This design was run with modified .lib files in place of the original ASAP7 PDK's. Gate delays, capacitances and power were changed (see the excerpt below), so these are not the results of the original ASAP7. The PDK's .lef, .gds and wire RC files are unchanged.

## src/rtl/writeback_unit.sv

```systemverilog
// Register-file writeback stage: merges ALU results and in-order load returns into one write per cycle.
// Optional macro WB_BYPASS_EN forwards the in-flight write to decode operands; without it, decode stalls one cycle instead.
module writeback_unit #(
    parameter int DATA_W    = 16,
    parameter int ADDR_W    = 3,
    parameter int LDQ_DEPTH = 2
) (
    input  logic                 clk,
    input  logic                 rst,
    input  logic                 alu_valid,
    input  logic [ADDR_W-1:0]    alu_rd,
    input  logic [DATA_W-1:0]    alu_dat,
    input  logic                 ld_issue,
    input  logic [ADDR_W-1:0]    ld_issue_rd,
    output logic                 ld_issue_ready,
    input  logic                 ld_valid,
    input  logic [DATA_W-1:0]    ld_dat,
    output logic                 ld_ready,
    output logic [ADDR_W-1:0]    tgt,
    output logic [DATA_W-1:0]    tgt_dat,
    input  logic [ADDR_W-1:0]    src1,
    input  logic [ADDR_W-1:0]    src2,
    input  logic [DATA_W-1:0]    rf_src1_dat,
    input  logic [DATA_W-1:0]    rf_src2_dat,
    output logic [DATA_W-1:0]    src1_dat,
    output logic [DATA_W-1:0]    src2_dat,
    output logic                 src1_busy,
    output logic                 src2_busy,
    output logic [2**ADDR_W-1:0] busy
);

    localparam int PTR_W = $clog2(LDQ_DEPTH);
    localparam int CNT_W = PTR_W + 1;
    localparam logic [CNT_W-1:0] FULL = CNT_W'(LDQ_DEPTH);

    logic [ADDR_W-1:0]   ldq [LDQ_DEPTH];
    logic [PTR_W-1:0]    head;
    logic [PTR_W-1:0]    tail;
    logic [CNT_W-1:0]    count;
    logic [ADDR_W-1:0]   head_rd;
    logic                push;
    logic                pop;
    logic [2**ADDR_W-1:0] busy_next;

    assign head_rd        = ldq[head];
    assign ld_ready       = (count != '0) && !alu_valid;
    assign pop            = ld_valid && ld_ready;
    assign ld_issue_ready = (count < FULL) && ((ld_issue_rd == '0) || !busy[ld_issue_rd]);
    assign push           = ld_issue && ld_issue_ready;

    // A pushed rd can never equal a busy head rd, so the clear and set never collide.
    always_comb begin
        busy_next = busy;
        if (pop)
            busy_next[head_rd] = 1'b0;
        if (push && (ld_issue_rd != '0))
            busy_next[ld_issue_rd] = 1'b1;
        busy_next[0] = 1'b0;
    end

    always_ff @(posedge clk) begin
        if (rst) begin
            head  <= '0;
            tail  <= '0;
            count <= '0;
            busy  <= '0;
        end else begin
            busy <= busy_next;
            if (push)
                tail <= tail + 1'b1;
            if (pop)
                head <= head + 1'b1;
            if (push && !pop)
                count <= count + 1'b1;
            else if (pop && !push)
                count <= count - 1'b1;
        end
    end

    always_ff @(posedge clk) begin
        if (push)
            ldq[tail] <= ld_issue_rd;
    end

    always_ff @(posedge clk) begin
        if (rst) begin
            tgt     <= '0;
            tgt_dat <= '0;
        end else if (alu_valid) begin
            tgt     <= alu_rd;
            tgt_dat <= alu_dat;
        end else if (pop) begin
            tgt     <= head_rd;
            tgt_dat <= ld_dat;
        end else begin
            tgt     <= '0;
        end
    end

`ifdef WB_BYPASS_EN
    always_comb begin
        src1_dat  = ((tgt != '0) && (tgt == src1)) ? tgt_dat : rf_src1_dat;
        src2_dat  = ((tgt != '0) && (tgt == src2)) ? tgt_dat : rf_src2_dat;
        src1_busy = (src1 != '0) && busy[src1];
        src2_busy = (src2 != '0) && busy[src2];
    end
`else
    always_comb begin
        src1_dat  = rf_src1_dat;
        src2_dat  = rf_src2_dat;
        src1_busy = ((src1 != '0) && busy[src1]) || ((tgt != '0) && (tgt == src1));
        src2_busy = ((src2 != '0) && busy[src2]) || ((tgt != '0) && (tgt == src2));
    end
`endif

    // Decode must never let an ALU result target a register still awaiting its load.
    assert property (@(posedge clk) disable iff (rst)
        !(alu_valid && (alu_rd != '0) && busy[alu_rd]));

endmodule

```

## config.mk

```make
export PLATFORM = asap7
export DESIGN_NAME = writeback_unit
export DESIGN_NICKNAME = d
export VERILOG_FILES = /design/src/rtl/writeback_unit.sv
export SDC_FILE = /design/constraint.sdc
export NUM_CORES = 1
export LEC_CHECK = 0
export BC_NLDM_LIB_FILES = /design/modified/asap7sc7p5t_AO_RVT_FF_nldm_211120.lib /design/modified/asap7sc7p5t_INVBUF_RVT_FF_nldm_220122.lib /design/modified/asap7sc7p5t_OA_RVT_FF_nldm_211120.lib /design/modified/asap7sc7p5t_SIMPLE_RVT_FF_nldm_211120.lib /design/modified/asap7sc7p5t_SEQ_RVT_FF_nldm_220123.lib
export BUFFER_PORTS_ARGS = -buffer_cell BUFx2_ASAP7_75t_R
export CORE_ASPECT_RATIO = 0.75
export CORE_MARGIN = 1
export CORE_UTILIZATION = 52
export CORNER = BC
export CTS_CLUSTER_SIZE = 28
export DETAILED_ROUTE_END_ITERATION = 12
export PLACE_DENSITY = 0.88
export SYNTH_ARGS = -nofsm -noshare
export SYNTH_HDL_FRONTEND = slang
export SYNTH_SLANG_ARGS = --single-unit
export TNS_END_PERCENT = 50
```

## constraint.sdc

```tcl
# times in ps, capacitances in fF
create_clock -name clk -period 710 [get_ports clk]
set_clock_uncertainty 20 [all_clocks]
set_input_delay 71 -clock clk [delete_from_list [all_inputs] [get_ports clk]]
set_output_delay 71 -clock clk [all_outputs]
set_load 0.5 [all_outputs]
```

## asap7_excerpts/config.mk

```make
# From asap7/config.mk (excerpt)
# A value set with ?= is a default, which the design's own settings replace.
export DONT_USE_CELLS          = *x1p*_ASAP7* *xp*_ASAP7*
export DONT_USE_CELLS          += SDF* ICG*
export MIN_ROUTING_LAYER       ?= M2
export MIN_CLK_ROUTING_LAYER   ?= M4
export MAX_ROUTING_LAYER       ?= M7
```

## asap7_excerpts/tech.lef

```lef
# From asap7/lef/asap7_tech_1x_201209.lef (excerpt)
LAYER M1
  TYPE ROUTING ;
  DIRECTION VERTICAL ;
  PITCH 0.036 ;
  WIDTH 0.018 ;
END M1
LAYER M2
  TYPE ROUTING ;
  DIRECTION HORIZONTAL ;
  WIDTH 0.018 ;
  PITCH 0.045 0.036 ;
END M2
LAYER M3
  TYPE ROUTING ;
  DIRECTION VERTICAL ;
  PITCH 0.036 ;
  WIDTH 0.018 ;
END M3
LAYER M4
  TYPE ROUTING ;
  DIRECTION HORIZONTAL ;
  PITCH 0.048 ;
  WIDTH 0.024 ;
END M4
LAYER M5
  TYPE ROUTING ;
  DIRECTION VERTICAL ;
  PITCH 0.048 ;
  WIDTH 0.024 ;
END M5
LAYER M6
  TYPE ROUTING ;
  DIRECTION HORIZONTAL ;
  PITCH 0.064 ;
  WIDTH 0.032 ;
END M6
LAYER M7
  TYPE ROUTING ;
  DIRECTION VERTICAL ;
  PITCH 0.064 ;
  WIDTH 0.032 ;
  TYPE ROUTING ;
  DIRECTION VERTICAL ;
END M7
# From asap7/lef/asap7sc7p5t_28_R_1x_220121a.lef (excerpt)
SITE asap7sc7p5t
  CLASS CORE ;
  SIZE 0.054 BY 0.270 ;
END asap7sc7p5t
```

## asap7_excerpts/setRC.tcl

```tcl
# From asap7/setRC.tcl (excerpt)
# Resistance in kohm and capacitance in fF, per um of wire. Final timing uses extracted values instead.
set_layer_rc -layer M2 -resistance 4.62311E-02 -capacitance 1.84542E-01
set_layer_rc -layer M3 -resistance 3.63251E-02 -capacitance 1.53955E-01
set_layer_rc -layer M4 -resistance 2.03083E-02 -capacitance 1.89434E-01
set_layer_rc -layer M5 -resistance 1.93005E-02 -capacitance 1.71593E-01
set_layer_rc -layer M6 -resistance 1.18619E-02 -capacitance 1.76146E-01
set_layer_rc -layer M7 -resistance 1.25311E-02 -capacitance 1.47030E-01
set_wire_rc -signal -resistance 3.23151E-02 -capacitance 1.73323E-01
set_wire_rc -clock -resistance 5.13971E-02 -capacitance 1.44549E-01
```

## asap7_excerpts/modified/cells.lib

```liberty
/* modified .lib (not the original values) */
/* Excerpt of the modified library that the flow read. It holds, for a selection of cell families,
   the type with the most instances after synthesis of the first run. It also covers part of the
   worst setup path after layout of the first run. Delay tables are given for some arcs of that
   path, cut to the rows and columns near its slews and loads. Of an arc's conditions, only those
   that set its delay on the path are kept. Further tables are examples, with their first few index
   points only. All files have the units and conditions of the first. Everything else is left out.
   */
/* /design/modified/asap7sc7p5t_AO_RVT_FF_nldm_211120.lib (modified) */
library (asap7sc7p5t_AO_RVT_FF_nldm_211120) {
  delay_model : table_lookup;
  capacitive_load_unit (1,ff);
  leakage_power_unit : "1pW";
  time_unit : "1ps";
  voltage_unit : "1V";
  nom_voltage : 0.77;
  lu_table_template (delay_template_7x7_x1) {
    variable_1 : input_net_transition;
    variable_2 : total_output_net_capacitance;
  }
  power_lut_template (power_template_7x7_x1) {
    variable_1 : input_transition_time;
    variable_2 : total_output_net_capacitance;
  }
  cell (AO21x1_ASAP7_75t_R) {
    area : 0.08748;
    leakage_power () {
      value : 134.505;
    }
    pin (Y) {
      direction : output;
      function : "(A1 * A2) + (B)";
      max_capacitance : 46.08;
      internal_power () {
        related_pin : "B";
        when : "(!A1 * !A2)";
        rise_power (power_template_7x7_x1) {
          index_1 ("5, 10, 20");
          index_2 ("0.72, 1.44, 2.88");
          values ( \
            "0.110861, 0.116076, 0.120599", \
            "0.105538, 0.10983, 0.114511", \
            "0.102421, 0.106311, 0.111255" \
          );
        }
      }
    }
    pin (A1) {
      direction : input;
      capacitance : 0.576607;
    }
    pin (A2) {
      direction : input;
      capacitance : 0.589781;
    }
    pin (B) {
      direction : input;
      capacitance : 0.590051;
    }
  }
  cell (AO32x1_ASAP7_75t_R) {
    area : 0.11664;
    pin (Y) {
      direction : output;
      function : "(A1 * A2 * A3) + (B1 * B2)";
      max_capacitance : 46.08;
      timing () {
        related_pin : "B1";
        timing_sense : positive_unate;
        timing_type : combinational;
        when : "(A1 * A2 * !A3 * B2)";
        cell_rise (delay_template_7x7_x1) {
          index_1 ("20, 40");
          index_2 ("0.72, 1.44, 2.88");
          values ( \
            "21.4114, 24.2361, 28.9711", \
            "25.5892, 28.4806, 33.3413" \
          );
        }
      }
    }
    pin (A1) {
      direction : input;
      capacitance : 0.517018;
    }
    pin (A2) {
      direction : input;
      capacitance : 0.436855;
    }
    pin (A3) {
      direction : input;
      capacitance : 0.481227;
    }
    pin (B1) {
      direction : input;
      capacitance : 0.451895;
    }
    pin (B2) {
      direction : input;
      capacitance : 0.412073;
    }
  }
  cell (AOI21x1_ASAP7_75t_R) {
    area : 0.11664;
    pin (Y) {
      direction : output;
      function : "(!A1 * !B) + (!A2 * !B)";
      max_capacitance : 23.04;
      timing () {
        related_pin : "B";
        timing_sense : negative_unate;
        timing_type : combinational;
        when : "(A1 * !A2)";
        cell_fall (delay_template_7x7_x1) {
          index_1 ("20, 40, 80");
          index_2 ("5.76, 11.52, 23.04");
          values ( \
            "19.4626, 29.7479, 50.0879", \
            "25.1458, 36.3633, 56.6351", \
            "32.6766, 47.3841, 70.1039" \
          );
        }
      }
    }
    pin (A1) {
      direction : input;
      capacitance : 1.153;
    }
    pin (A2) {
      direction : input;
      capacitance : 1.01349;
    }
    pin (B) {
      direction : input;
      capacitance : 1.15471;
    }
  }
}
/* /design/modified/asap7sc7p5t_INVBUF_RVT_FF_nldm_220122.lib (modified) */
library (asap7sc7p5t_INVBUF_RVT_FF_nldm_211120) {
  lu_table_template (delay_template_7x7_x1) {
    variable_1 : input_net_transition;
    variable_2 : total_output_net_capacitance;
  }
  power_lut_template (power_template_7x7_x1) {
    variable_1 : input_transition_time;
    variable_2 : total_output_net_capacitance;
  }
  cell (BUFx2_ASAP7_75t_R) {
    area : 0.0729;
    leakage_power () {
      value : 166.999;
    }
    pin (Y) {
      direction : output;
      function : "A";
      max_capacitance : 92.16;
      timing () {
        related_pin : "A";
        timing_sense : positive_unate;
        timing_type : combinational;
        cell_rise (delay_template_7x7_x1) {
          index_1 ("5, 10");
          index_2 ("11.52, 23.04");
          values ( \
            "28.0872, 43.9523", \
            "29.6859, 45.5466" \
          );
        }
      }
      internal_power () {
        related_pin : "A";
        rise_power (power_template_7x7_x1) {
          index_1 ("5, 10, 20");
          index_2 ("1.44, 2.88, 5.76");
          values ( \
            "0.209536, 0.219098, 0.229247", \
            "0.203264, 0.21159, 0.221252", \
            "0.197938, 0.203756, 0.208931" \
          );
        }
      }
    }
    pin (A) {
      direction : input;
      capacitance : 0.657828;
    }
  }
  cell (INVx1_ASAP7_75t_R) {
    area : 0.04374;
    leakage_power () {
      value : 57.4045;
    }
    pin (Y) {
      direction : output;
      function : "!A";
      max_capacitance : 46.08;
      timing () {
        related_pin : "A";
        timing_sense : negative_unate;
        timing_type : combinational;
        cell_rise (delay_template_7x7_x1) {
          index_1 ("5, 10");
          index_2 ("0.72, 1.44");
          values ( \
            "8.70022, 12.0084", \
            "11.1761, 14.8254" \
          );
        }
      }
    }
    pin (A) {
      direction : input;
      capacitance : 0.540136;
    }
  }
}
/* /design/modified/asap7sc7p5t_OA_RVT_FF_nldm_211120.lib (modified) */
library (asap7sc7p5t_OA_RVT_FF_nldm_211120) {
  lu_table_template (delay_template_7x7_x1) {
    variable_1 : input_net_transition;
    variable_2 : total_output_net_capacitance;
  }
  cell (OA211x2_ASAP7_75t_R) {
    area : 0.11664;
    leakage_power () {
      value : 218.641;
    }
    pin (Y) {
      direction : output;
      function : "(A1 * B * C) + (A2 * B * C)";
      max_capacitance : 92.16;
      timing () {
        related_pin : "A1";
        timing_sense : positive_unate;
        timing_type : combinational;
        cell_rise (delay_template_7x7_x1) {
          index_1 ("5, 10");
          index_2 ("1.44, 2.88, 5.76");
          values ( \
            "33.4911, 38.4813, 46.7231", \
            "35.9472, 40.7718, 49.0533" \
          );
        }
      }
    }
    pin (A1) {
      direction : input;
      capacitance : 0.416698;
    }
    pin (A2) {
      direction : input;
      capacitance : 0.439223;
    }
    pin (B) {
      direction : input;
      capacitance : 0.336503;
    }
    pin (C) {
      direction : input;
      capacitance : 0.344391;
    }
  }
}
/* /design/modified/asap7sc7p5t_SIMPLE_RVT_FF_nldm_211120.lib (modified) */
library (asap7sc7p5t_SIMPLE_RVT_FF_nldm_250407) {
  lu_table_template (delay_template_7x7) {
    variable_1 : input_net_transition;
    variable_2 : total_output_net_capacitance;
  }
  cell (AND2x2_ASAP7_75t_R) {
    area : 0.08748;
    cell_leakage_power : 201.057;
    leakage_power () {
      value : 201.057;
    }
    pin (Y) {
      direction : output;
      function : "(A * B)";
      max_capacitance : 92.16;
      timing () {
        related_pin : "B";
        timing_sense : positive_unate;
        timing_type : combinational;
        cell_rise (delay_template_7x7) {
          index_1 ("10, 20");
          index_2 ("1.44, 2.88, 5.76");
          values ( \
            "16.3275, 18.8781, 23.2962", \
            "19.0475, 21.5967, 26.0357" \
          );
        }
      }
    }
    pin (A) {
      direction : input;
      capacitance : 0.452422;
    }
    pin (B) {
      direction : input;
      capacitance : 0.461609;
    }
  }
  cell (NAND2x1_ASAP7_75t_R) {
    area : 0.08748;
    cell_leakage_power : 176.715;
    leakage_power () {
      value : 176.715;
    }
    pin (Y) {
      direction : output;
      function : "(!A) + (!B)";
      max_capacitance : 46.08;
      timing () {
        related_pin : "A";
        timing_sense : negative_unate;
        timing_type : combinational;
        cell_rise (delay_template_7x7) {
          index_1 ("40, 80, 160");
          index_2 ("0.72, 1.44");
          values ( \
            "17.1522, 20.3555", \
            "23.5322, 27.7339", \
            "33.2024, 38.7788" \
          );
        }
      }
      timing () {
        related_pin : "B";
        timing_sense : negative_unate;
        timing_type : combinational;
        cell_rise (delay_template_7x7) {
          index_1 ("40, 80");
          index_2 ("5.76, 11.52, 23.04");
          values ( \
            "33.162, 49.143, 80.7162", \
            "44.4221, 63.5116, 95.4051" \
          );
        }
      }
    }
    pin (A) {
      direction : input;
      capacitance : 1.07898;
    }
    pin (B) {
      direction : input;
      capacitance : 1.08055;
    }
  }
  cell (NOR2x1_ASAP7_75t_R) {
    area : 0.08748;
    cell_leakage_power : 99.0855;
    leakage_power () {
      value : 99.0855;
    }
    pin (Y) {
      direction : output;
      function : "(!A * !B)";
      max_capacitance : 46.08;
      timing () {
        related_pin : "A";
        timing_sense : negative_unate;
        timing_type : combinational;
        cell_fall (delay_template_7x7) {
          index_1 ("80, 160");
          index_2 ("2.88, 5.76");
          values ( \
            "32.4869, 44.6332", \
            "42.5806, 58.611" \
          );
        }
      }
    }
    pin (A) {
      direction : input;
      capacitance : 1.03497;
    }
    pin (B) {
      direction : input;
      capacitance : 1.04898;
    }
  }
  cell (OR2x2_ASAP7_75t_R) {
    area : 0.08748;
    cell_leakage_power : 202.918;
    leakage_power () {
      value : 202.918;
    }
    pin (Y) {
      direction : output;
      function : "(A) + (B)";
      max_capacitance : 92.16;
      timing () {
        related_pin : "A";
        timing_sense : positive_unate;
        timing_type : combinational;
        cell_rise (delay_template_7x7) {
          index_1 ("5, 10");
          index_2 ("1.44, 2.88, 5.76");
          values ( \
            "15.2836, 17.8037, 22.2465", \
            "16.9535, 19.4672, 23.9181" \
          );
        }
      }
    }
    pin (A) {
      direction : input;
      capacitance : 0.637272;
    }
    pin (B) {
      direction : input;
      capacitance : 0.634967;
    }
  }
  cell (TIELOx1_ASAP7_75t_R) {
    area : 0.04374;
    cell_leakage_power : 1.94757;
    leakage_power () {
      value : 1.94757;
    }
    pin (L) {
      direction : output;
      function : "0";
    }
  }
  cell (XOR2x2_ASAP7_75t_R) {
    area : 0.16038;
    cell_leakage_power : 261.815;
    leakage_power () {
      value : 261.815;
    }
    pin (Y) {
      direction : output;
      function : "(A * !B) + (!A * B)";
      max_capacitance : 92.16;
      timing () {
        related_pin : "A";
        timing_sense : non_unate;
        timing_type : combinational;
        cell_rise (delay_template_7x7) {
          index_1 ("5, 10, 20");
          index_2 ("1.44, 2.88");
          values ( \
            "40.8394, 45.41", \
            "43.4335, 48.0115", \
            "47.9452, 52.5269" \
          );
        }
      }
    }
    pin (A) {
      direction : input;
      capacitance : 0.896243;
    }
    pin (B) {
      direction : input;
      capacitance : 0.973566;
    }
  }
}
/* /design/modified/asap7sc7p5t_SEQ_RVT_FF_nldm_220123.lib (modified) */
library (asap7sc7p5t_SEQ_RVT_FF_nldm_220123) {
  lu_table_template (delay_template_7x7) {
    variable_1 : input_net_transition;
    variable_2 : total_output_net_capacitance;
  }
  power_lut_template (passive_power_template_7x1) {
    variable_1 : input_transition_time;
  }
  cell (DFFHQNx1_ASAP7_75t_R) {
    area : 0.2916;
    leakage_power () {
      value : 289.34;
    }
    pin (QN) {
      direction : output;
      function : "IQN";
      max_capacitance : 46.08;
      timing () {
        related_pin : "CLK";
        timing_sense : non_unate;
        timing_type : rising_edge;
        cell_rise (delay_template_7x7) {
          index_1 ("5, 10");
          index_2 ("0.72, 1.44");
          values ( \
            "35.1051, 38.5696", \
            "36.7409, 40.1641" \
          );
        }
      }
    }
    pin (CLK) {
      direction : input;
      capacitance : 0.495909;
      internal_power () {
        when : "(!D * !QN)";
        fall_power (passive_power_template_7x1) {
          index_1 ("5, 10");
          values ( \
            "0.58395, 0.579237" \
          );
        }
      }
    }
    pin (D) {
      direction : input;
      capacitance : 0.590282;
    }
    ff (IQN,IQNN) {
      clocked_on : "CLK";
      next_state : "!D";
    }
  }
}
```

# results with the modified .lib
# After elaboration in Yosys (flattened, before gate mapping)
# Memories as Yosys holds them, arrays and structs flattened. A register that Yosys moved wholly into a read port is not among the register bits.
# Cells that the tools add are included.
[totals] regBits=31 mem_bits_rw=6 input_bits=81 out_inout_bits=63 word_cells=74 mem_count=1
[op_classes] add_sub_neg=4 magnitude_cmp=7 eq_ne=2 mux=22 bitwise=3 reduce_logical=28
[mem_list] name="ldq" words=2 width=3 read_ports=1 rd_clocked_by_memory_dff=1 write_ports=1 line_no="36" text="logic [ADDR_W-1:0] ldq [LDQ_DEPTH];"
[op_table] cell="16-bit 2-to-1 mux" n=2
[op_table] cell="3-bit by 4-bit less-than comparator with 1-bit output, second input constant" n=4
[op_table] cell="8-bit 2-to-1 mux" n=2
[op_table] cell="1-bit logical AND" n=13
[op_table] cell="3-bit nonzero test" n=4
[op_table] cell="1-bit binary-select mux with 3-bit select" n=3
[op_table] cell="1-bit 2-to-1 mux" n=9
[op_table] cell="8-bit bitwise AND" n=1
[op_table] cell="8-bit inverter" n=1
[op_table] cell="8-bit OR" n=1
[op_table] cell="1-bit demux with 3-bit select" n=2
[op_table] cell="3-bit == test" n=2
[op_table] cell="3-bit by 1-bit greater-or-equal comparator with 1-bit output, second input constant" n=2
[op_table] cell="3-bit 2-to-1 mux" n=2
[op_table] cell="2-bit nonzero test" n=3
[op_table] cell="1-bit zero test" n=4
[op_table] cell="2-bit 2-to-1 mux" n=2
[op_table] cell="3-bit zero test" n=1
[op_table] cell="1-bit logical OR" n=3
[op_table] cell="1-bit adder, second input constant" n=2
[op_table] cell="2-bit by 1-bit adder with 2-bit output, second input constant" n=1
[op_table] cell="2-bit less-than comparator, second input constant" n=1
[op_table] cell="2-bit by 1-bit subtractor with 2-bit output, second input constant" n=1

# Longest topological paths before layout
# Gate-level depths: netlist of the first run.
[logic_depth] depth_word=10 mapped_depth=8 mapped_depth_nobuf=6

# Worst setup path before layout of the first run
# No wires, ideal clock.
[synth_timing] path_type="input to output" start="in src1[1]" end="out src1_busy" arrival_time_ps=191.6 required_time_ps=619.0 setup_slack_ps=427.4 path_stages=4 path_buffers=1 cell_sequence="BUFx2 XOR2x2 OA211x2 AO22x1"
[synth_between] elab_chain_cells=4 word_cells_on_any_way=7 classes_between="eq/ne: 1; mux: 2; reduce/logical: 4"
[synth_lines] element="start: declaration" line_no="21" text="input logic [ADDR_W-1:0] src1,"
[synth_lines] element="1-bit binary-select mux with 3-bit select" line_no="111" text="src1_busy = ((src1 != '0) && busy[src1]) || ((tgt != '0) && (tgt == src1));"
[synth_lines] element="1-bit 2-to-1 mux (implied by the code)" line_no="111"
[synth_lines] element="1-bit logical AND" line_no="111"
[synth_lines] element="1-bit logical OR (*)" line_no="111"
[synth_lines] element="end: declaration" line_no="27" text="output logic src1_busy,"
# Every way passes the cells marked *; elsewhere a longest branch is shown, timed or not. The select of a mux whose other input is x is not followed.

# Worst setup path in the final report of the first run
[layout_timing] start="in alu_valid" end="reg busy[5]"
[layout_between] elab_chain_cells=6
[layout_lines] element="start: declaration" line_no="10" text="input logic alu_valid,"
[layout_lines] element="1-bit zero test (*)" line_no="46" text="assign ld_ready = (count != '0) && !alu_valid;"
[layout_lines] element="1-bit logical AND (*)" line_no="46"
[layout_lines] element="1-bit logical AND (*)" line_no="47" text="assign pop = ld_valid && ld_ready;"
[layout_lines] element="8-bit 2-to-1 mux (*)" line_no="54" text="if (pop)"
[layout_lines] element="8-bit OR (no source line)"
[layout_lines] element="8-bit 2-to-1 mux (*)" line_no="56" text="if (push && (ld_issue_rd != '0))"
[layout_lines] element="end signal: assignment" line_no="68" text="busy <= busy_next;"
[layout_lines] element="end: declaration" line_no="29" text="output logic [2**ADDR_W-1:0] busy"
# Every way passes the cells marked *; elsewhere a longest branch is shown, timed or not.
# A chain may end at the register's enable or synchronous reset.

# Use of the excerpt's cells after synthesis of the first run
[synth_cells_by_type] lib_cell="BUFx2" n=61 area_um2=4.447
[synth_cells_by_type] lib_cell="AO21x1" n=48 area_um2=4.199
[synth_cells_by_type] lib_cell="INVx1" n=40 area_um2=1.750
[synth_cells_by_type] lib_cell="DFFHQNx1" n=37 area_um2=10.789
[synth_cells_by_type] lib_cell="OA211x2" n=25 area_um2=2.916
[synth_cells_by_type] lib_cell="AND2x2" n=20 area_um2=1.750
[synth_cells_by_type] lib_cell="NAND2x1" n=18 area_um2=1.575
[synth_cells_by_type] lib_cell="OR2x2" n=18 area_um2=1.575
[synth_cells_by_type] lib_cell="AOI21x1" n=7 area_um2=0.816
[synth_cells_by_type] lib_cell="XOR2x2" n=4 area_um2=0.642
[synth_cells_by_type] lib_cell="NOR2x1" n=3 area_um2=0.262
[synth_cells_by_type] lib_cell="AO32x1" n=2 area_um2=0.233
[synth_cells_by_type] lib_cell="TIELOx1" n=1 area_um2=0.044
[synth_cells_by_type] lib_cell="other types (18)" n=49 area_um2=5.438
[synth_cells_by_type] lib_cell="all cells" n=333 area_um2=36.435

# Worst setup path after layout of the first run, arc by arc
# Loads are pin plus wire capacitance. Wire resistance can move a delay away from a plain table lookup.
[layout_launch] path_type="input to register" input_arrival_ps=71.0
[layout_arcs] lib_cell="BUFx2" pins="A -> Y" edge_in_out="rise -> rise" input_wire_delay_ps=0.1 input_transition_ps=0.2 load_cap_fF=15.28 cell_delay_ps=30.8 t_out_ps=101.9
[layout_arcs] lib_cell="AOI21x1" pins="B -> Y" edge_in_out="rise -> fall" input_wire_delay_ps=1.0 input_transition_ps=53.0 load_cap_fF=14.31 cell_delay_ps=44.0 t_out_ps=146.9
[layout_arcs] lib_cell="NAND2x1" pins="B -> Y" edge_in_out="fall -> rise" input_wire_delay_ps=3.0 input_transition_ps=75.8 load_cap_fF=18.79 cell_delay_ps=79.9 t_out_ps=229.8
[layout_arcs] lib_cell="NOR2x1" pins="A -> Y" edge_in_out="rise -> fall" input_wire_delay_ps=5.0 input_transition_ps=133.5 load_cap_fF=4.27 cell_delay_ps=46.2 t_out_ps=281.0
[layout_arcs] lib_cell="NAND2x1" pins="A -> Y" edge_in_out="fall -> rise" input_wire_delay_ps=0.3 input_transition_ps=57.8 load_cap_fF=0.76 cell_delay_ps=20.2 t_out_ps=301.4
[layout_arcs] lib_cell="AO32x1" pins="B1 -> Y" edge_in_out="rise -> rise" input_wire_delay_ps=0.1 input_transition_ps=20.5 load_cap_fF=0.59 cell_delay_ps=21.0 t_out_ps=322.5
[layout_arcs] lib_cell="AND2x2" pins="B -> Y" edge_in_out="rise -> rise" input_wire_delay_ps=0.0 input_transition_ps=10.1 load_cap_fF=0.66 cell_delay_ps=14.9 t_out_ps=337.5
[layout_capture] arrival_time_ps=337.5 required_time_ps=721.5 setup_slack_ps=384.0

# results with the modified .lib
==> results of run 1 <==
==> area by class of cell <==
type                            instances  area [um2]
Tap cell                               52       1.516
Fill cell                             368       27.99
Inverter                               42       1.910
Clock buffer                            7      0.6561
Clock inverter                          1     0.04374
Sequential cell                        37       10.79
Timing Repair Buffer                   78       5.686
Multi-Input combinational cell        190       18.84
Tie cell                                1     0.04374
==> worst register-to-register path, stage by stage, from the launching register on <==
cell	delay, ps
DFFHQNx1	56
AOI21x1	45
NAND2x1	83
NOR2x1	51
NAND2x1	20
AO32x1	21
AND2x2	15
==> routing by layer <==
metal  vias up  global-route usage, %  wire, um
M3         185                  14.92       326
M1        1099                      -         -
M4         124                  2.264        62
M6           0                 0.2413         0
M2        1381                  17.68       261
M7           -                      0         0
M5           6                  5.149        73
==> cells by family (layout without fill, tap and decap cells) <==
| kind of cell | count (synthesis) | after routing |
|---|---|---|
| DFF | 37 | 37 |
| buffers and inverters | 105 | 128 |
| and+or+nand+nor | 90 | 90 |
| xor gates and xnor gates | 6 | 6 |
| other | 1 | 1 |
| AOI/OAI and AO/OA | 94 | 94 |
==> power breakdown <==
part | internal, mW | total [mW] | leakage (nW) | switching [mW]
Clock | 0.0182 | 0.0438 | 0.947 | 0.0256
Combinational | 0.0394 | 0.0734 | 35.4 | 0.0340
Sequential | 0.0751 | 0.0837 | 11.4 | 0.00858
==> registers in the layout, summed over array words and instances (netlist names), named ones only <==
| name | flops |
|---|---|
| busy | 7 |
| count | 2 |
| head | 1 |
| ldq | 6 |
| tail | 1 |
| tgt | 3 |
| tgt_dat | 16 |
==> stage by stage <==
stage	power (mW)	util, %
2_1_floorplan	0.1495	-
3_3_place_gp	0.1575	57.48
3_5_place_dp	0.1590	57.48
4_1_cts	0.2007	58.51
5_1_grt	0.2077	58.51
6_report	0.2009	58.51
==> cells in the final DEF (no fill, tap or decap), types with 3 or more instances in the layout <==
| master | instances |
|---|---|
| AO21x1 | 48 |
| INVx1 | 41 |
| XOR2x2 | 4 |
| AOI21x1 | 7 |
| NOR2x1 | 3 |
| BUFx2 | 83 |
| OA211x2 | 25 |
| AND2x2 | 20 |
| OR2x2 | 18 |
| AND3x1 | 14 |
| OA21x2 | 3 |
| OR3x1 | 10 |
| OAI21x1 | 5 |
| DFFHQNx1 | 37 |
| NAND2x1 | 18 |
==> worst max path at each step <==
stage / from / end / slack [ps]
detailed placement: alu_valid / busy[5]$_SDFF_PP0_ / 343
CTS: alu_valid / busy[5]$_SDFF_PP0_ / 391
global placement: alu_valid / busy[5]$_SDFF_PP0_ / 349
global route: alu_valid / busy[5]$_SDFF_PP0_ / 374
finish: alu_valid / busy[5]$_SDFF_PP0_ / 384
floorplan: src1[1] / src1_busy / 427
==> impl_metrics.yaml, run 1 <==
die:
  io_pins: 144
  coreArea_um2: 67.48
  fp.dieH_um: 9.249
  die_area_um2: 107.9
  die_w_um: 11.67
  num_rows: 26
  initial_core_util_pct: 54.00
worst_hold_path:
  holdPathStages: 1
  hold_class: "reg -> reg"
  hold_start: "ldq[1][0]$_DFFE_PP_"
  hold_end: "ldq[1][0]$_DFFE_PP_"
clocking:
  insertion_delay_ps: 40
  cts_tree: "built"
  clock_tree.buffer_depth: 2
  ctsResizeCount: 0
  htreeDepth: 2
  clock-sinks: 37
  cts_buffers: 5
  ctsRootBufferMaster: "BUFx2"
  clk_pin_slew_ps: 24
  holdBufCountCts: 0
  cts_setup_buffers: 0
placement:
  routabilityCongestion: 0.5718
  placed_area_um2: 38.78
  numPortBuffers: 78
  place_inst: 400
  dp_slack_ps: 342.8
  hpwl_um: 568.9
logic_synthesis:
  synth_top_cell_by_area: "DFFHQNx1"
  synthMostInstantiatedCell: "BUFx2"
  yosysTopAreaCellShare_pct: 29.61
  synth.top_cells.by_count: "BUFx2, AO21x1, INVx1, DFFHQNx1, OA211x2"
  synth-main-ff-cell: "DFFHQNx1"
  syn_inst: 333
  synth_comb_area_leader: "compound AO/OA/AOI/OAI gates"
  ys_seq_area_share_pct: 29.61
  netlist_area_um2: 36.44
  syn-num-nets: 414
  yosys_register_bits: 37
  synthArstFlopShare_pct: 0
  synth_simple_gate_area_share_pct: 22.25
  ys_types: 31
  syn_area_per_cell_um2: 0.1094
  synth_xor_area_share_pct: 2.681
  synthAdderAreaFrac_pct: 0
  yosys-top-cells-area: "DFFHQNx1, BUFx2, AO21x1"
  synth_warnings: 1
  synth-compound-area-share_pct: 26.77
route:
  avgViaCountPerCell: 6.850
  firstDrtPassIters: 3
  drtIter0Drc: 76
  vias: 2795
  totalWireLength_um: 725
  drc: 0
  post_drt_wl_per_cell_um: 1.777
  drt.antenna.violating_nets: 0
worst_setup_path:
  cp.depth: 7
  cp.buffers_inverters: 1
  max_stage_delay_ps: 80
  slowest_stage: "NAND2x1"
  cp-end-kind: "register"
  r2r_end: "busy[5]$_SDFF_PP0_"
  path_delay_family: "simple AND/OR/NAND/NOR gates"
  worstSetupStartpointType: "input pin"
  rrSetupSlack_ps: 392
  worstRegToRegCells: 6
  worstPathRequired_ps: 722
  worstSetupPathType: "in -> reg"
  worstPathArrival_ps: 338
  crit_fanout: 22
  path_cells: "BUFx2 > AOI21x1 > NAND2x1 > NOR2x1 > NAND2x1 > AO32x1 > AND2x2"
  r2r_start: "count[0]$_SDFFE_PP0P_"
  cp_common_cell: "NAND2x1"
sta:
  setup-tns-final_ps: 0
  slew_viol_final: 0
  slew_headroom_pct: 41.81
  finalHoldViolCount: 0
  finalSetupViolations: 0
  tightest_slew_ps: 186.2
  timing.fmax_mhz: 3068
  rsz0062_at_grt: "no"
  fin_ws_ps: 384.0
  period_needed_ps: 326.0
  finalCritPeriodShare_pct: 45.91
  hold_ws_ps: 18.90
run:
  cap_viol_max_count: 0
global_routing:
  grt_pass1_vias: 2622
  grt_pass1_wl_mm: 1.162
  grt_usage_pct: 8.155
  overflow: 0
  grt_start_max_net_pins: 31
pwr:
  vdd_ir_drop_max_v: 0.001467
  p_per_area_nw_per_um2: 5088
  power_leakage_nw: 47.75
layout:
  drive_gt1_share_pct: 44.94
  final_nets: 436
  final_cells: 408
  fin_area_um2: 39.48
  syn2layout_area_growth_pct: 8.364
  diodes: 0
run_status:
  status: "completed"
(Power assumes the default switching activity.)
==> inputs of run 2 (changes only) <==
- CORE_UTILIZATION: 52 -> 43
- PLACE_DENSITY: 0.88 -> 0.78
- clock period: 710 -> 270 ps (I/O delays scaled with it)
# results with the modified .lib
==> impl_metrics.yaml, run 2 (synthesis gave the netlist of run 1 again) <==
run_status:
  status: "completed"
clocking:
  clk_pin_slew_ps: 27
  insertion_delay_ps: 41
  ctsRootBufferMaster: "BUFx2"
  clock_tree.buffer_depth: 2
  cts_setup_buffers: 0
  cts_buffers: 5
  htreeDepth: 2
  cts_tree: "built"
  clock-sinks: 37
route:
  post_drt_wl_per_cell_um: 1.719
  vias: 2958
  avgViaCountPerCell: 6.501
  firstDrtPassIters: 4
  totalWireLength_um: 782
  drt.antenna.violating_nets: 0
  drc: 0
  drtIter0Drc: 73
layout:
  drive_gt1_share_pct: 51.13
  biggestRegsByFlops: "tgt_dat: 16 flops, busy: 7 flops, ldq: 6 flops"
  largest_reg_flops: 16
  syn2layout_area_growth_pct: 17.37
  top_register: "tgt_dat"
  mostFrequentLayoutCell: "BUFx2"
  final_cell_mix: "BUFx2, AO21x1, INVx1"
  fin_area_um2: 42.76
  diodes: 0
  fillers: 421
  final_nets: 477
worst_setup_path:
  worstSetupPathType: "reg -> out"
  path_cells: "BUFx3 > NAND2x1 > OA211x2 > OR3x1 > AO22x1 > BUFx2"
  r2r_start: "busy[2]$_SDFF_PP0_"
  worstPathRequired_ps: 223
  cp-end-kind: "output pin"
  max_stage_delay_ps: 47
  slowest_stage: "DFFHQNx1"
  crit_fanout: 4
  worstRegToRegCells: 7
  worstSetupStartpointType: "register"
  rrSetupSlack_ps: 17
  path_delay_family: "compound AO/OA/AOI/OAI gates"
  cp.buffers_inverters: 2
  r2r_end: "tail$_SDFFE_PP0P_"
  worstPathArrival_ps: 214
die:
  num_rows: 29
  die_area_um2: 125.9
  fp.dieH_um: 9.972
  initial_core_util_pct: 43.96
  coreArea_um2: 82.87
  die_w_um: 12.63
  io_pins: 144
sta:
  slew_headroom_pct: 64.41
  finalHoldViolCount: 0
  period_needed_ps: 261.1
  finalCritPeriodShare_pct: 96.69
  fin_ws_ps: 8.934
  rsz0062_at_grt: "no"
  tightest_slew_ps: 113.9
  slew_viol_final: 0
  timing.fmax_mhz: 3830
  finalSetupViolations: 0
  setup-tns-final_ps: 0
placement:
  hpwl_um: 594.4
  routabilityCongestion: 0.5638
  placed_area_um2: 40.10
  numPortBuffers: 78
  dp_slack_ps: 4.046
worst_hold_path:
  holdPathStages: 3
  hold_end: "busy[5]$_SDFF_PP0_"
  hold_class: "in -> reg"
  hold_start: "ld_issue_rd[0]"
global_routing:
  overflow: 0
  grt_start_max_net_pins: 21
  grt_pass1_wl_mm: 1.267
  grt_usage_pct: 7.539
  grt_pass1_vias: 2789
pwr:
  vdd_ir_drop_max_v: 0.003665
  p_per_area_nw_per_um2: 12420
  power_leakage_nw: 52.34
run:
  cap_viol_max_count: 0
-- run 2: changes by cell type in the layout (fill, tap and decap cells not counted), sizes merged --
cell / previous run / this run
INV: 43 / 45
BUF: 85 / 124
-- run 2: final cells by class --
cell class	count	area, um2	area share [%]
Multi-Input combinational cell	190	18.85	44.08
Sequential cell	37	10.79	25.23
Timing Repair Buffer	119	8.865	20.73
Inverter	42	1.910	4.466
Tap cell	58	1.691	3.955
Clock buffer	5	0.3645	0.8524
Clock inverter	3	0.2479	0.5796
Tie cell	1	0.04374	0.1023
-- run 2: worst max path at each step --
| stage | start | end | slack [ps] | cells past startpoint |
|---|---|---|---|---|
| detailed placement | ld_issue_rd[0] | tail$_SDFFE_PP0P_ | 4 | 8 |
| floorplan | busy[3]$_SDFF_PP0_ | count[0]$_SDFFE_PP0P_ | 24 | 8 |
| global route | tgt[2]$_SDFF_PP0_ | src1_busy | 0.4 | 4 |
| global placement | ld_issue_rd[0] | tail$_SDFFE_PP0P_ | 8 | 8 |
| CTS | tgt[1]$_SDFF_PP0_ | src2_busy | 6 | 4 |
| finish | busy[3]$_SDFF_PP0_ | src1_busy | 9 | 6 |
-- run 2: stage by stage --
stage          hold slack, ps  std cells  util, %  power [mW]
3_3_place_gp            18.65        419    48.38      0.4224
4_1_cts                0.2197        452    51.32      0.5301
3_5_place_dp            18.81        419    48.38      0.4245
5_1_grt                0.2040        455    51.60      0.5507
6_report                2.129        455    51.60      0.5309
2_1_floorplan           1.414        333        -      0.3931
-- run 2: worst reg2reg max path, stage delays in order, from the launching register on --
cell	delay, ps
DFFHQNx1	51
INVx4	14
OA211x2	44
OAI21x1	23
AND3x2	37
BUFx3	23
OR2x2	15
AND3x1	18
-- run 2: power breakdown --
| group | switching, mW | internal [mW] | leakage, nW |
|---|---|---|---|
| Clock | 0.0724 | 0.0304 | 0.733 |
| Combinational | 0.0935 | 0.115 | 40.2 |
| Sequential | 0.0223 | 0.197 | 11.4 |
| Total | 0.188 | 0.343 | 52.3 |
-- run 2: what timing repair did --
item                       CTS  global route
hold buffers                25             3
resized for setup            0             1
hold endpoints to repair    24             3
setup endpoints to repair    0             4
-- run 2: routing by layer --
layer | track usage [%] | up-vias | wire [um]
M6 | 0.3035 | 0 | 1
M1 | - | 1182 | -
M7 | 0 | - | 0
M4 | 2.026 | 108 | 66
M3 | 14.36 | 185 | 356
M5 | 2.876 | 10 | 53
M2 | 17.28 | 1473 | 304
==> inputs of run 3 (changes only) <==
- BUFFER_PORTS_ARGS: -buffer_cell BUFx2_ASAP7_75t_R -> default
- CORE_MARGIN: 1 -> 1.5
- CORE_UTILIZATION: 43 -> 57
- DONT_BUFFER_PORTS: default -> 1
# results with the modified .lib
==> impl_metrics.yaml, run 3 (synthesis gave the netlist of run 1 again) <==
sta:
  finalCritPeriodShare_pct: 94.27
  rsz0062_at_grt: "no"
  slew_headroom_pct: 67.56
  slew_viol_final: 0
  period_needed_ps: 254.5
  timing.fmax_mhz: 3929
  finalSetupViolations: 0
  finalHoldViolCount: 0
  setup-tns-final_ps: 0
  tightest_slew_ps: 103.8
route:
  wl_m2_um: 274
  route.m4.wl_um: 108
  totalWireLength_um: 801
  avgViaCountPerCell: 7.105
  drc: 0
  wl_m3_um: 329
  post_drt_wl_per_cell_um: 2.054
  drt.antenna.violating_nets: 0
  drtIter0Drc: 85
  firstDrtPassIters: 4
  vias: 2771
layout:
  mostFrequentLayoutCell: "BUFx2"
  final_nets: 421
  syn2layout_area_growth_pct: 4.963
  largest_reg_flops: 16
  biggestRegsByFlops: "tgt_dat: 16 flops, busy: 7 flops, ldq: 6 flops"
  top_register: "tgt_dat"
  drive_gt1_share_pct: 42.35
  final_cell_mix: "BUFx2, AO21x1, INVx1"
  diodes: 0
placement:
  hpwl_um: 562.8
  routabilityCongestion: 0.5445
  numPortBuffers: 0
clocking:
  insertion_delay_ps: 41
  cts_buffers: 5
  htreeDepth: 2
  clk_pin_slew_ps: 25
  cts_tree: "built"
  ctsRootBufferMaster: "BUFx2"
  clock_tree.buffer_depth: 2
  clock-sinks: 37
global_routing:
  grt_start_max_net_pins: 29
  grt_usage_pct: 8.047
  overflow: 0
  grt_pass1_wl_mm: 1.265
  grt_pass1_vias: 2654
worst_setup_path:
  worstSetupStartpointType: "register"
  path_cells: "INVx4 > OA211x2 > OAI21x1 > AND3x1 > BUFx6f > AND3x1 > OA21x2"
  worstSetupPathType: "reg -> reg"
  max_stage_delay_ps: 52
  r2r_start: "busy[2]$_SDFF_PP0_"
  worstRegToRegCells: 7
  cp.buffers_inverters: 2
  crit_fanout: 19
  path_delay_family: "compound AO/OA/AOI/OAI gates"
  cp_common_cell: "AND3x1"
  cp-end-kind: "register"
  rrSetupSlack_ps: 15
  worstPathArrival_ps: 266
  crit_start: "busy[2]$_SDFF_PP0_"
  worstPathRequired_ps: 282
  slowest_stage: "DFFHQNx1"
  r2r_end: "busy[7]$_SDFF_PP0_"
worst_hold_path:
  hold_start: "ld_issue"
  holdPathStages: 4
  hold_class: "in -> reg"
  hold_end: "ldq[1][0]$_DFFE_PP_"
die:
  fp.dieH_um: 9.923
  coreArea_um2: 61.97
  io_pins: 144
  die_w_um: 12.23
  initial_core_util_pct: 58.80
  die_area_um2: 121.4
  num_rows: 25
run_status:
  status: "completed"
run:
  cap_viol_max_count: 0
pwr:
  vdd_ir_drop_max_v: 0.003805
  power_leakage_nw: 46.69
  p_per_area_nw_per_um2: 12920
  total_power_mw: 0.4942
-- run 3: cell types whose count changed in the layout (fill, tap and decap cells not counted), sizes merged --
cell / delta
BUF: -56
INV: -1
-- run 3: layout make-up --
class                           count  area, um2
Clock buffer                        5     0.3645
Clock inverter                      2     0.1021
Fill cell                         359      23.72
Inverter                           42      1.910
Multi-Input combinational cell    190      18.84
Sequential cell                    37      10.79
Tap cell                           50      1.458
Tie cell                            1    0.04374
Timing Repair Buffer               63      4.739
-- run 3: routing by layer --
metal  share of wire [%]  track usage (%)  vias up
M1                     -                -     1069
M2                    34            16.29     1387
M3                    41            14.81      190
M4                    13            3.967      115
M5                    11            4.375       10
M6                  0.12           0.2096        0
M7                     0                0        -
-- run 3: how the worst max path moves through the flow --
stage | endpoint | slack (ps) | depth (start not counted)
floorplan | count[0]$_SDFFE_PP0P_ | 24 | 8
global placement | busy[6]$_SDFF_PP0_ | 22 | 7
detailed placement | count[1]$_SDFFE_PP0P_ | 18 | 7
CTS | busy[7]$_SDFF_PP0_ | 19 | 7
global route | tgt[0]$_SDFF_PP0_ | 8 | 7
finish | busy[7]$_SDFF_PP0_ | 15 | 7
-- run 3: per-stage QoR --
stage	hold slack, ps	instances	setup slack [ps]	instance area (um2)	utilization, %
after CTS	0.6503	390	18.63	38.24	61.72
after global routing	0.6203	390	7.706	38.24	61.72
after floorplan	1.414	333	23.62	36.44	-
after global placement	2.020	326	22.37	33.62	54.26
final	1.974	390	15.48	38.24	61.72
after detailed placement	2.049	326	18.02	33.62	54.26
-- run 3: power breakdown --
part           internal, mW  total (mW)  switching, mW
registers             0.197       0.219         0.0220
logic                 0.101       0.183         0.0818
clock network        0.0255      0.0919         0.0664
-- run 3: what timing repair did --
item | CTS | global route
setup buffers | 0 | 0
resized for setup | 0 | 0
hold endpoints to repair | 33 | 0
hold buffers | 57 | 0
-- run 3: worst min-delay path, stage by stage --
cell	delay [ps]
AND3x1	10
BUFx6f	17
NAND2x2	12
AOI21x1	7
